<file path="src/rtl/unidade_writeback_if.sv">
// Bundle of writeback-stage signals: ALU/MDU result ports, scoreboard and
// operand forwarding signals, and the register-file write port.
interface unidade_writeback_if;
  logic        alu_valid;
  logic [4:0]  alu_rd;
  logic [31:0] alu_data;
  logic        mdu_valid;
  logic [4:0]  mdu_rd;
  logic [31:0] mdu_data;
  logic        mdu_ready;
  logic        iss_valid;
  logic [4:0]  iss_rd;
  logic [4:0]  chk_rs;
  logic [4:0]  chk_rt;
  logic        hazard;
  logic [31:0] rf_rs_data;
  logic [31:0] rf_rt_data;
  logic [31:0] fwd_rs_data;
  logic [31:0] fwd_rt_data;
  logic        we;
  logic [4:0]  waddr;
  logic [31:0] wdata;

  modport master (
    output alu_valid, alu_rd, alu_data,
    output mdu_valid, mdu_rd, mdu_data,
    output iss_valid, iss_rd, chk_rs, chk_rt,
    output rf_rs_data, rf_rt_data,
    input  mdu_ready, hazard, fwd_rs_data, fwd_rt_data,
    input  we, waddr, wdata
  );

  modport slave (
    input  alu_valid, alu_rd, alu_data,
    input  mdu_valid, mdu_rd, mdu_data,
    input  iss_valid, iss_rd, chk_rs, chk_rt,
    input  rf_rs_data, rf_rt_data,
    output mdu_ready, hazard, fwd_rs_data, fwd_rt_data,
    output we, waddr, wdata
  );
endinterface

</file>
<file path="src/rtl/unidade_writeback.sv">
// Writeback arbiter: ALU results take priority, MDU results queue in a small FIFO.
// Pending-write scoreboard for decode hazards; macro WB_BYPASS_EN adds write-port forwarding.
module unidade_writeback #(
  parameter int FIFO_DEPTH = 2
) (
  input logic                  clock,
  input logic                  reset,
  unidade_writeback_if.slave   bus
);
  localparam int PTR_W = (FIFO_DEPTH > 1) ? $clog2(FIFO_DEPTH) : 1;
  localparam int CNT_W = $clog2(FIFO_DEPTH + 1);

  logic [4:0]       fifo_rd   [FIFO_DEPTH];
  logic [31:0]      fifo_data [FIFO_DEPTH];
  logic [PTR_W-1:0] wr_ptr_reg;
  logic [PTR_W-1:0] rd_ptr_reg;
  logic [CNT_W-1:0] count_reg;

  logic        full;
  logic        empty;
  logic        push;
  logic        pop;
  logic [4:0]  head_rd;
  logic [31:0] head_data;

  logic        we_reg;
  logic [4:0]  waddr_reg;
  logic [31:0] wdata_reg;

  logic        pending_reg [1:31];
  logic [31:0] pending;

  assign full      = (count_reg == CNT_W'(FIFO_DEPTH));
  assign empty     = (count_reg == '0);
  // Push is gated on full alone, so a pop in a full cycle never frees room for a same-cycle push.
  assign push      = bus.mdu_valid && !full;
  assign pop       = !bus.alu_valid && !empty;
  assign head_rd   = fifo_rd[rd_ptr_reg];
  assign head_data = fifo_data[rd_ptr_reg];

  assign bus.mdu_ready = !full;

  always_ff @(posedge clock) begin
    if (push) begin
      fifo_rd[wr_ptr_reg]   <= bus.mdu_rd;
      fifo_data[wr_ptr_reg] <= bus.mdu_data;
    end
  end

  always_ff @(posedge clock or posedge reset) begin
    if (reset) begin
      wr_ptr_reg <= '0;
      rd_ptr_reg <= '0;
      count_reg  <= '0;
    end else begin
      if (push) wr_ptr_reg <= wr_ptr_reg + PTR_W'(1);
      if (pop)  rd_ptr_reg <= rd_ptr_reg + PTR_W'(1);
      case ({push, pop})
        2'b10:   count_reg <= count_reg + CNT_W'(1);
        2'b01:   count_reg <= count_reg - CNT_W'(1);
        default: count_reg <= count_reg;
      endcase
    end
  end

  // A winner targeting r0 still updates the address/data but never strobes we.
  always_ff @(posedge clock or posedge reset) begin
    if (reset) begin
      we_reg    <= 1'b0;
      waddr_reg <= '0;
      wdata_reg <= '0;
    end else if (bus.alu_valid) begin
      we_reg    <= (bus.alu_rd != 5'd0);
      waddr_reg <= bus.alu_rd;
      wdata_reg <= bus.alu_data;
    end else if (pop) begin
      we_reg    <= (head_rd != 5'd0);
      waddr_reg <= head_rd;
      wdata_reg <= head_data;
    end else begin
      we_reg    <= 1'b0;
    end
  end

  assign bus.we    = we_reg;
  assign bus.waddr = waddr_reg;
  assign bus.wdata = wdata_reg;

  // Issue sets and MDU pop clears; a coincident set takes precedence.
  assign pending[0] = 1'b0;
  for (genvar gi = 1; gi < 32; gi++) begin : g_pending
    always_ff @(posedge clock or posedge reset) begin
      if (reset) begin
        pending_reg[gi] <= 1'b0;
      end else if (bus.iss_valid && (bus.iss_rd == 5'(gi))) begin
        pending_reg[gi] <= 1'b1;
      end else if (pop && (head_rd == 5'(gi))) begin
        pending_reg[gi] <= 1'b0;
      end
    end
    assign pending[gi] = pending_reg[gi];
  end

  assign bus.hazard = pending[bus.chk_rs] | pending[bus.chk_rt];

`ifdef WB_BYPASS_EN
  assign bus.fwd_rs_data = (we_reg && (waddr_reg == bus.chk_rs) && (bus.chk_rs != 5'd0))
                           ? wdata_reg : bus.rf_rs_data;
  assign bus.fwd_rt_data = (we_reg && (waddr_reg == bus.chk_rt) && (bus.chk_rt != 5'd0))
                           ? wdata_reg : bus.rf_rt_data;
`else
  assign bus.fwd_rs_data = bus.rf_rs_data;
  assign bus.fwd_rt_data = bus.rf_rt_data;
`endif

endmodule
</file>
<file path="src/flat_wrapper.sv">
// flat-port wrapper written by rule: the top's interface ports become plain ports
module unidade_writeback_flat 
#(
  parameter int FIFO_DEPTH = 2
)
  (clock, reset, bus_alu_valid, bus_alu_rd, bus_alu_data, bus_mdu_valid, bus_mdu_rd, bus_mdu_data, bus_iss_valid, bus_iss_rd, bus_chk_rs, bus_chk_rt, bus_rf_rs_data, bus_rf_rt_data, bus_mdu_ready, bus_hazard, bus_fwd_rs_data, bus_fwd_rt_data, bus_we, bus_waddr, bus_wdata);
  unidade_writeback_if bus_i ();
  input logic clock;
  input logic reset;
  input wire logic [$bits(bus_i.alu_valid)-1:0] bus_alu_valid;
  input wire logic [$bits(bus_i.alu_rd)-1:0] bus_alu_rd;
  input wire logic [$bits(bus_i.alu_data)-1:0] bus_alu_data;
  input wire logic [$bits(bus_i.mdu_valid)-1:0] bus_mdu_valid;
  input wire logic [$bits(bus_i.mdu_rd)-1:0] bus_mdu_rd;
  input wire logic [$bits(bus_i.mdu_data)-1:0] bus_mdu_data;
  input wire logic [$bits(bus_i.iss_valid)-1:0] bus_iss_valid;
  input wire logic [$bits(bus_i.iss_rd)-1:0] bus_iss_rd;
  input wire logic [$bits(bus_i.chk_rs)-1:0] bus_chk_rs;
  input wire logic [$bits(bus_i.chk_rt)-1:0] bus_chk_rt;
  input wire logic [$bits(bus_i.rf_rs_data)-1:0] bus_rf_rs_data;
  input wire logic [$bits(bus_i.rf_rt_data)-1:0] bus_rf_rt_data;
  output wire logic [$bits(bus_i.mdu_ready)-1:0] bus_mdu_ready;
  output wire logic [$bits(bus_i.hazard)-1:0] bus_hazard;
  output wire logic [$bits(bus_i.fwd_rs_data)-1:0] bus_fwd_rs_data;
  output wire logic [$bits(bus_i.fwd_rt_data)-1:0] bus_fwd_rt_data;
  output wire logic [$bits(bus_i.we)-1:0] bus_we;
  output wire logic [$bits(bus_i.waddr)-1:0] bus_waddr;
  output wire logic [$bits(bus_i.wdata)-1:0] bus_wdata;
  assign bus_i.alu_valid = bus_alu_valid;
  assign bus_i.alu_rd = bus_alu_rd;
  assign bus_i.alu_data = bus_alu_data;
  assign bus_i.mdu_valid = bus_mdu_valid;
  assign bus_i.mdu_rd = bus_mdu_rd;
  assign bus_i.mdu_data = bus_mdu_data;
  assign bus_i.iss_valid = bus_iss_valid;
  assign bus_i.iss_rd = bus_iss_rd;
  assign bus_i.chk_rs = bus_chk_rs;
  assign bus_i.chk_rt = bus_chk_rt;
  assign bus_i.rf_rs_data = bus_rf_rs_data;
  assign bus_i.rf_rt_data = bus_rf_rt_data;
  assign bus_mdu_ready = bus_i.mdu_ready;
  assign bus_hazard = bus_i.hazard;
  assign bus_fwd_rs_data = bus_i.fwd_rs_data;
  assign bus_fwd_rt_data = bus_i.fwd_rt_data;
  assign bus_we = bus_i.we;
  assign bus_waddr = bus_i.waddr;
  assign bus_wdata = bus_i.wdata;
  unidade_writeback #(.FIFO_DEPTH(FIFO_DEPTH)) u_core (.clock(clock), .reset(reset), .bus(bus_i));
endmodule
</file>
<file path="config.mk">
export PLATFORM = asap7
export DESIGN_NAME = unidade_writeback_flat
export DESIGN_NICKNAME = d
export VERILOG_FILES = /design/src/rtl/unidade_writeback_if.sv /design/src/rtl/unidade_writeback.sv /design/src/flat_wrapper.sv
export SDC_FILE = /design/constraint.sdc
export NUM_CORES = 1
export LEC_CHECK = 0
export BUFFER_PORTS_ARGS = -buffer_cell BUFx2_ASAP7_75t_R
export CORE_MARGIN = 1
export CORE_UTILIZATION = 52
export CORNER = BC
export DETAILED_ROUTE_END_ITERATION = 6
export PLACE_DENSITY_LB_ADDON = 0.05
export REMOVE_ABC_BUFFERS = 1
export SYNTH_ARGS = -nofsm -noshare
export SYNTH_HDL_FRONTEND = slang
export SYNTH_SLANG_ARGS = --single-unit
</file>
<file path="constraint.sdc">
# times in ps, capacitances in fF
create_clock -name clock -period 310 [get_ports clock]
set_clock_uncertainty 5 [all_clocks]
set_input_delay 0 -clock clock [delete_from_list [all_inputs] [get_ports clock]]
set_output_delay 0 -clock clock [all_outputs]
set_load 2 [all_outputs]
</file>
---- Word level (Yosys, flattened, before mapping) ----
Memory sizes are Yosys's and may differ from the RTL's.
Cells that the tools add are included.
Widths: inputs -> output; s select.
word-level totals
  register bits after elaboration ......... 73
  latch bits .............................. 0
  memory bits (writable) .................. 74
  bits in read-only memories .............. 0
  input bits .............................. 158
  output and inout port bits .............. 104
  memories ................................ 2
memories
  name              depth  width  read ports  clocked after memory_dff  wr ports  RTL line                 RTL
  u_core.fifo_data  2      32     1           0                         1         unidade_writeback.sv:14  logic [31:0] fifo_data [FIFO_DEPTH];
  u_core.fifo_rd    2      5      1           0                         1         unidade_writeback.sv:13  logic [4:0] fifo_rd [FIFO_DEPTH];
operators by class
  add/sub/neg operators ................... 4
  multiply operators ...................... 0
  div/mod/pow operators ................... 0
  order comparisons ....................... 2
  equality and inequality tests ........... 65
  shift operators ......................... 0
  multiplexer cells ....................... 75
  bitwise logic cells ..................... 1
  reduce and logical (&&, ||, !) cells .... 103
operators by type and width
  operator             count
  $eq 5x5->1 const B   32
  $eq 5x4->1 const B   16
  $mux 1               68
  $reduce_bool 2->1    33
  $logic_and 1x1->1    64
  $mux 32              2
  $eq 5x3->1 const B   8
  $eq 5x2->1 const B   4
  $lt 5x6->1 const B   2
  $bmux 1 s5           2
  $eq 5x1->1 const B   2
  $mux 5               2
  $reduce_bool 5->1    2
  $eq 2x2->1 const B   2
  $pmux 2 s2           1
  $logic_not 1->1      3
  $add 1x1->1 const B  2
  $add 2x1->2 const B  1
  $eq 2x1->1 const B   1
  $logic_not 2->1      1
  $sub 2x1->2 const B  1
  $or 1x1->1           1

---- Depth between registers and ports, before layout ----
  depth after elaboration ................. 6
  gate-level depth with buffers ........... 8
  mapped depth without buffers ............ 6

---- Worst setup path after synthesis ----
No wires, ideal clock.
  path kind ............................... flip-flop to flip-flop
  start point ............................. reg u_core.count_reg[1]
  end point ............................... mem u_core.fifo_data[1][15]
  setup time .............................. 7.8 ps
  data arrival time ....................... 175.6 ps
  setup slack ............................. 121.6 ps
  stages on the path, launching flop included .. 8
  buffers on the path ..................... 2
  path through ............................ DFFASRHQNx1 > INVx2 > NAND2x2 > AND3x1 > BUFx3 > BUFx3 > NOR2x1 > AO21x1
between the ends
  cells in the longest elaborated chain, start to end .. 5
ends and longest elaborated chain
  element                       RTL line                 RTL
  from (decl)                   unidade_writeback.sv:17  logic [CNT_W-1:0] count_reg;
  from (signal assigned)        unidade_writeback.sv:59  2'b10: count_reg <= count_reg + CNT_W'(1);
  from (signal assigned)        unidade_writeback.sv:60  2'b01: count_reg <= count_reg - CNT_W'(1);
  from (signal assigned)        unidade_writeback.sv:61  default: count_reg <= count_reg;
  $eq 2x2->1                    unidade_writeback.sv:33  assign full = (count_reg == CNT_W'(FIFO_DEPTH));
  $logic_not 1->1               n/a
  net bus_mdu_ready             flat_wrapper.sv:22       output wire logic [$bits(bus_i.mdu_ready)-1:0] bus_mdu_ready;
  $logic_and 1x1->1             unidade_writeback.sv:36  assign push = bus.mdu_valid && !full;
  $mux 1                        unidade_writeback.sv:44  if (push) begin
  $mux 1 (not written as such)  unidade_writeback.sv:46  fifo_data[wr_ptr_reg] <= bus.mdu_data;
  to (decl)                     unidade_writeback.sv:14
The timed path passes the listed nets, and every way through them passes these cells.

---- Worst setup path after layout ----
  start point ............................. reg u_core.count_reg[0]
  end point ............................... reg u_core.wdata_reg[8] (netlist: u_core.bus.wdata[8])
between the ends
  cells in the longest elaborated chain, start to end .. 4
ends and longest elaborated chain
  element                      RTL line                 RTL
  $logic_not 2->1              unidade_writeback.sv:34  assign empty = (count_reg == '0);
  $logic_not 1->1              unidade_writeback.sv:37  assign pop = !bus.alu_valid && !empty;
  $logic_and 1x1->1            unidade_writeback.sv:37
  $reduce_bool 2->1 (no line)  n/a
  to (signal assigned)         unidade_writeback.sv:75  wdata_reg <= bus.alu_data;
  to (signal assigned)         unidade_writeback.sv:79  wdata_reg <= head_data;
  to (decl)                    unidade_writeback.sv:28  logic [31:0] wdata_reg;
No other way between the ends.
A chain may end at the register's enable or synchronous reset.

==> impl_metrics.ini <==
[yosys]
avgSynthCellArea_um2 = 0.130
synth_top_area_share_pct = 24.6
syn_inst = 870
synth_ff_type = DFFHQNx1
synth_cell_type_count = 28
synth_commonest_cells = AO21x1 (153), BUFx2 (101), NOR2x1 (76)
async_reset_ff_share_pct = 49.7
ys_warn_count = 1
synth.most_common_cell = AO21x1
netlist_top_cells_area = DFFASRHQNx1 (25%), DFFHQNx1 (19%), AO21x1 (12%)
syn_area_um2 = 113
ys_seq_area_share_pct = 43.7
synth_top_area_cell = DFFASRHQNx1
postSynthRegisterBits = 147

[outcome]
status = finished, violations left
violations = negative hold slack

[sta]
hold_viol_final = 2
whs_ps = -8.71
timing_worst_slew_pin_value_ps = 168
relSlewSlack_pct = 47.6
setup_viol = 0
finalMaxSlewViolations = 0
period_minus_slack_ps = 274
timing.fmax_ghz = 3.65
layout_setup_ws_ps = 35.9
finalCritPeriodShare_pct = 88.4
rsz0062_at_grt = false

[placement]
dpl.hpwl_mm = 1.97
place_congestion = 0.568
io_buffer_count = 133
post-place-ws_ps = 65.6

[drt]
dr_total_vias = 10700
drc = 0
m2Wirelength_mm = 1.18
final_antenna_net_count = 0
viasPerCell = 6.67
routed_wl_mm = 3.45
m3_length_mm = 1.68
drtPass1Iterations = 4
m4_length_um = 393
drt_first_iter_violations = 253
routedWlPerCell_um = 2.15

[critical_path]
arrival_ps = 316
crit_type = reg2reg
cp-start-kind = flop
worstSetupEndpointType = flop
critPathRequiredTime_ps = 352
critPathMaxFanout = 32

[flow_run]
drv_cap = 0

[cts]
numCtsBuffers = 17
clk_path_buf_depth = 2
root_buffer = BUFx4
cts.clk_slew.worst_paths_ps = 13
cts_tree = built
clock_latency_ps = 62
cts_resized = 0
clock_sinks = 147
h-tree-depth = 4
postCtsSetupBuffers = 0

[hold_path]
hp-class = in2reg

[finish]
fin_util_pct = 76.3
areaGrowthSynthToFinish_pct = 45.0
largest_reg_flops = 64
fill_cells = 964
drive_above_1_share_pct = 53.6
nNetsFinal = 1644
antenna_cells = 0

[floorplanning]
rows = 54
chipHeight_um = 16.7
die_x_um = 16.7
ios = 262
die_area_um2 = 280
start_util_pct = 52.6
core_area_um2 = 214

[global_route]
track_usage_pct = 12.4
grt_max_degree = 74
grt_overflow = 0
grt_pass1_vias = 8573
grt_pass1_wl_mm = 4.39

[pwr]
leakagePower_nw = 90.1
powerDensity_mw_per_mm2 = 26700
peakVddDrop_mv = 8.39
-- metrics by stage --
step	setup TNS (ps)	hold slack, ps	power, W	cell area (um2)	cells
after detailed placement	0	-4.95	0.00317	121	1081
final	0	-8.71	0.00436	163	1607
after global routing	0	-11.9	0.00448	163	1607
after CTS	0	-49.9	0.00414	144	1338
after global placement	0	-4.95	0.00316	121	1081
after floorplan	-2189	-5.00	0.00289	107	828
-- power breakdown --
group,total [W],switching (W),internal (W)
sequential,0.00158,0.000278,0.00130
clock,0.000810,0.000305,0.000506
combinational,0.00197,0.000883,0.00109
-- critical path: stages, from the launching register on --
cell and delay, ps:
DFFASRHQNx1 59, INVx1 16, OR3x1 69, OA211x2 65
BUFx2 16, AOI21x1 8
-- cell usage in the layout, fill, tap and decap left out, types with 2 or more instances in the layout --
| master | netlist | routed |
|---|---|---|
| OA211x2 | 56 | 56 |
| BUFx2 | 101 | 627 |
| DFFHQNx1 | 74 | 74 |
| BUFx12 | 0 | 2 |
| INVx2 | 1 | 2 |
| AO221x1 | 4 | 4 |
| INVx5 | 0 | 2 |
| TIEHIx1 | 1 | 73 |
| OR3x1 | 24 | 24 |
| OR2x2 | 4 | 4 |
| BUFx6f | 1 | 5 |
| AO21x1 | 153 | 153 |
| AOI221x1 | 2 | 2 |
| AOI21x1 | 39 | 39 |
| BUFx3 | 11 | 7 |
| NAND2x1 | 61 | 61 |
| INVx3 | 0 | 4 |
| AND3x1 | 9 | 7 |
| AND2x2 | 63 | 63 |
| BUFx24 | 0 | 3 |
| BUFx4f | 0 | 2 |
| OAI21x1 | 31 | 31 |
| DFFASRHQNx1 | 73 | 73 |
| AO222x2 | 4 | 4 |
| OR4x1 | 2 | 2 |
| INVx1 | 74 | 74 |
| BUFx10 | 0 | 16 |
| NOR2x1 | 76 | 76 |
| AND3x2 | 0 | 2 |
-- what timing repair did --
| item | in CTS | in global routing |
|---|---|---|
| endpoints found under the hold margin | 284 | 214 |
| hold buffers | 225 | 269 |
| setup endpoints to repair | 0 | 0 |
-- routing by layer --
layer / share of wire [%] / track usage, % / up-vias
M1: - / - / 4004
M2: 34 / 25.6 / 5584
M3: 49 / 22.3 / 848
M4: 11 / 6.56 / 246
M5: 4.7 / 3.64 / 26
M6: 1.0 / 5.45 / 14
M7: 0.029 / 0 / -
-- cells by family after synthesis --
family	share of synthesized area, %
compound gates	26.5
xor+xnor	0.142
buf+inv	10.7
flops	43.7
other cells	0.0388
simple gates	18.9
-- final timing paths --
path	slack, ps	endpoint	cells past startpoint	start
worst max-delay path	36	u_core.bus.wdata[8]$_DFFE_PP0P_	5	u_core.count_reg[0]$_DFFE_PP0P_
worst min-delay path	-9	u_core.bus.waddr[1]$_DFFE_PP0P_	5	bus_alu_rd[1]
worst max register to register	36	u_core.bus.wdata[8]$_DFFE_PP0P_	5	u_core.count_reg[0]$_DFFE_PP0P_
worst min register to register	34	u_core.bus.wdata[27]$_DFFE_PP0P_	1	u_core.bus.wdata[27]$_DFFE_PP0P_
max in group asynchronous	241	u_core.bus.wdata[10]$_DFFE_PP0P_	8	reset
min in group asynchronous	-0.7	u_core.bus.wdata[13]$_DFFE_PP0P_	7	reset
-- final cells by class --
| cell class | instances | area [um2] | share of cell area, % |
|---|---|---|---|
| Clock inverter | 8 | 0.656 | 0.402 |
| Multi-Input combinational cell | 533 | 51.4 | 31.5 |
| Tap cell | 108 | 3.15 | 1.93 |
| Tie cell | 73 | 3.19 | 1.95 |
| Sequential cell | 147 | 49.3 | 30.1 |
| Timing Repair Buffer | 639 | 47.0 | 28.8 |
| Inverter | 75 | 3.31 | 2.03 |
| Clock buffer | 24 | 5.38 | 3.29 |
(Power assumes the default switching activity.)
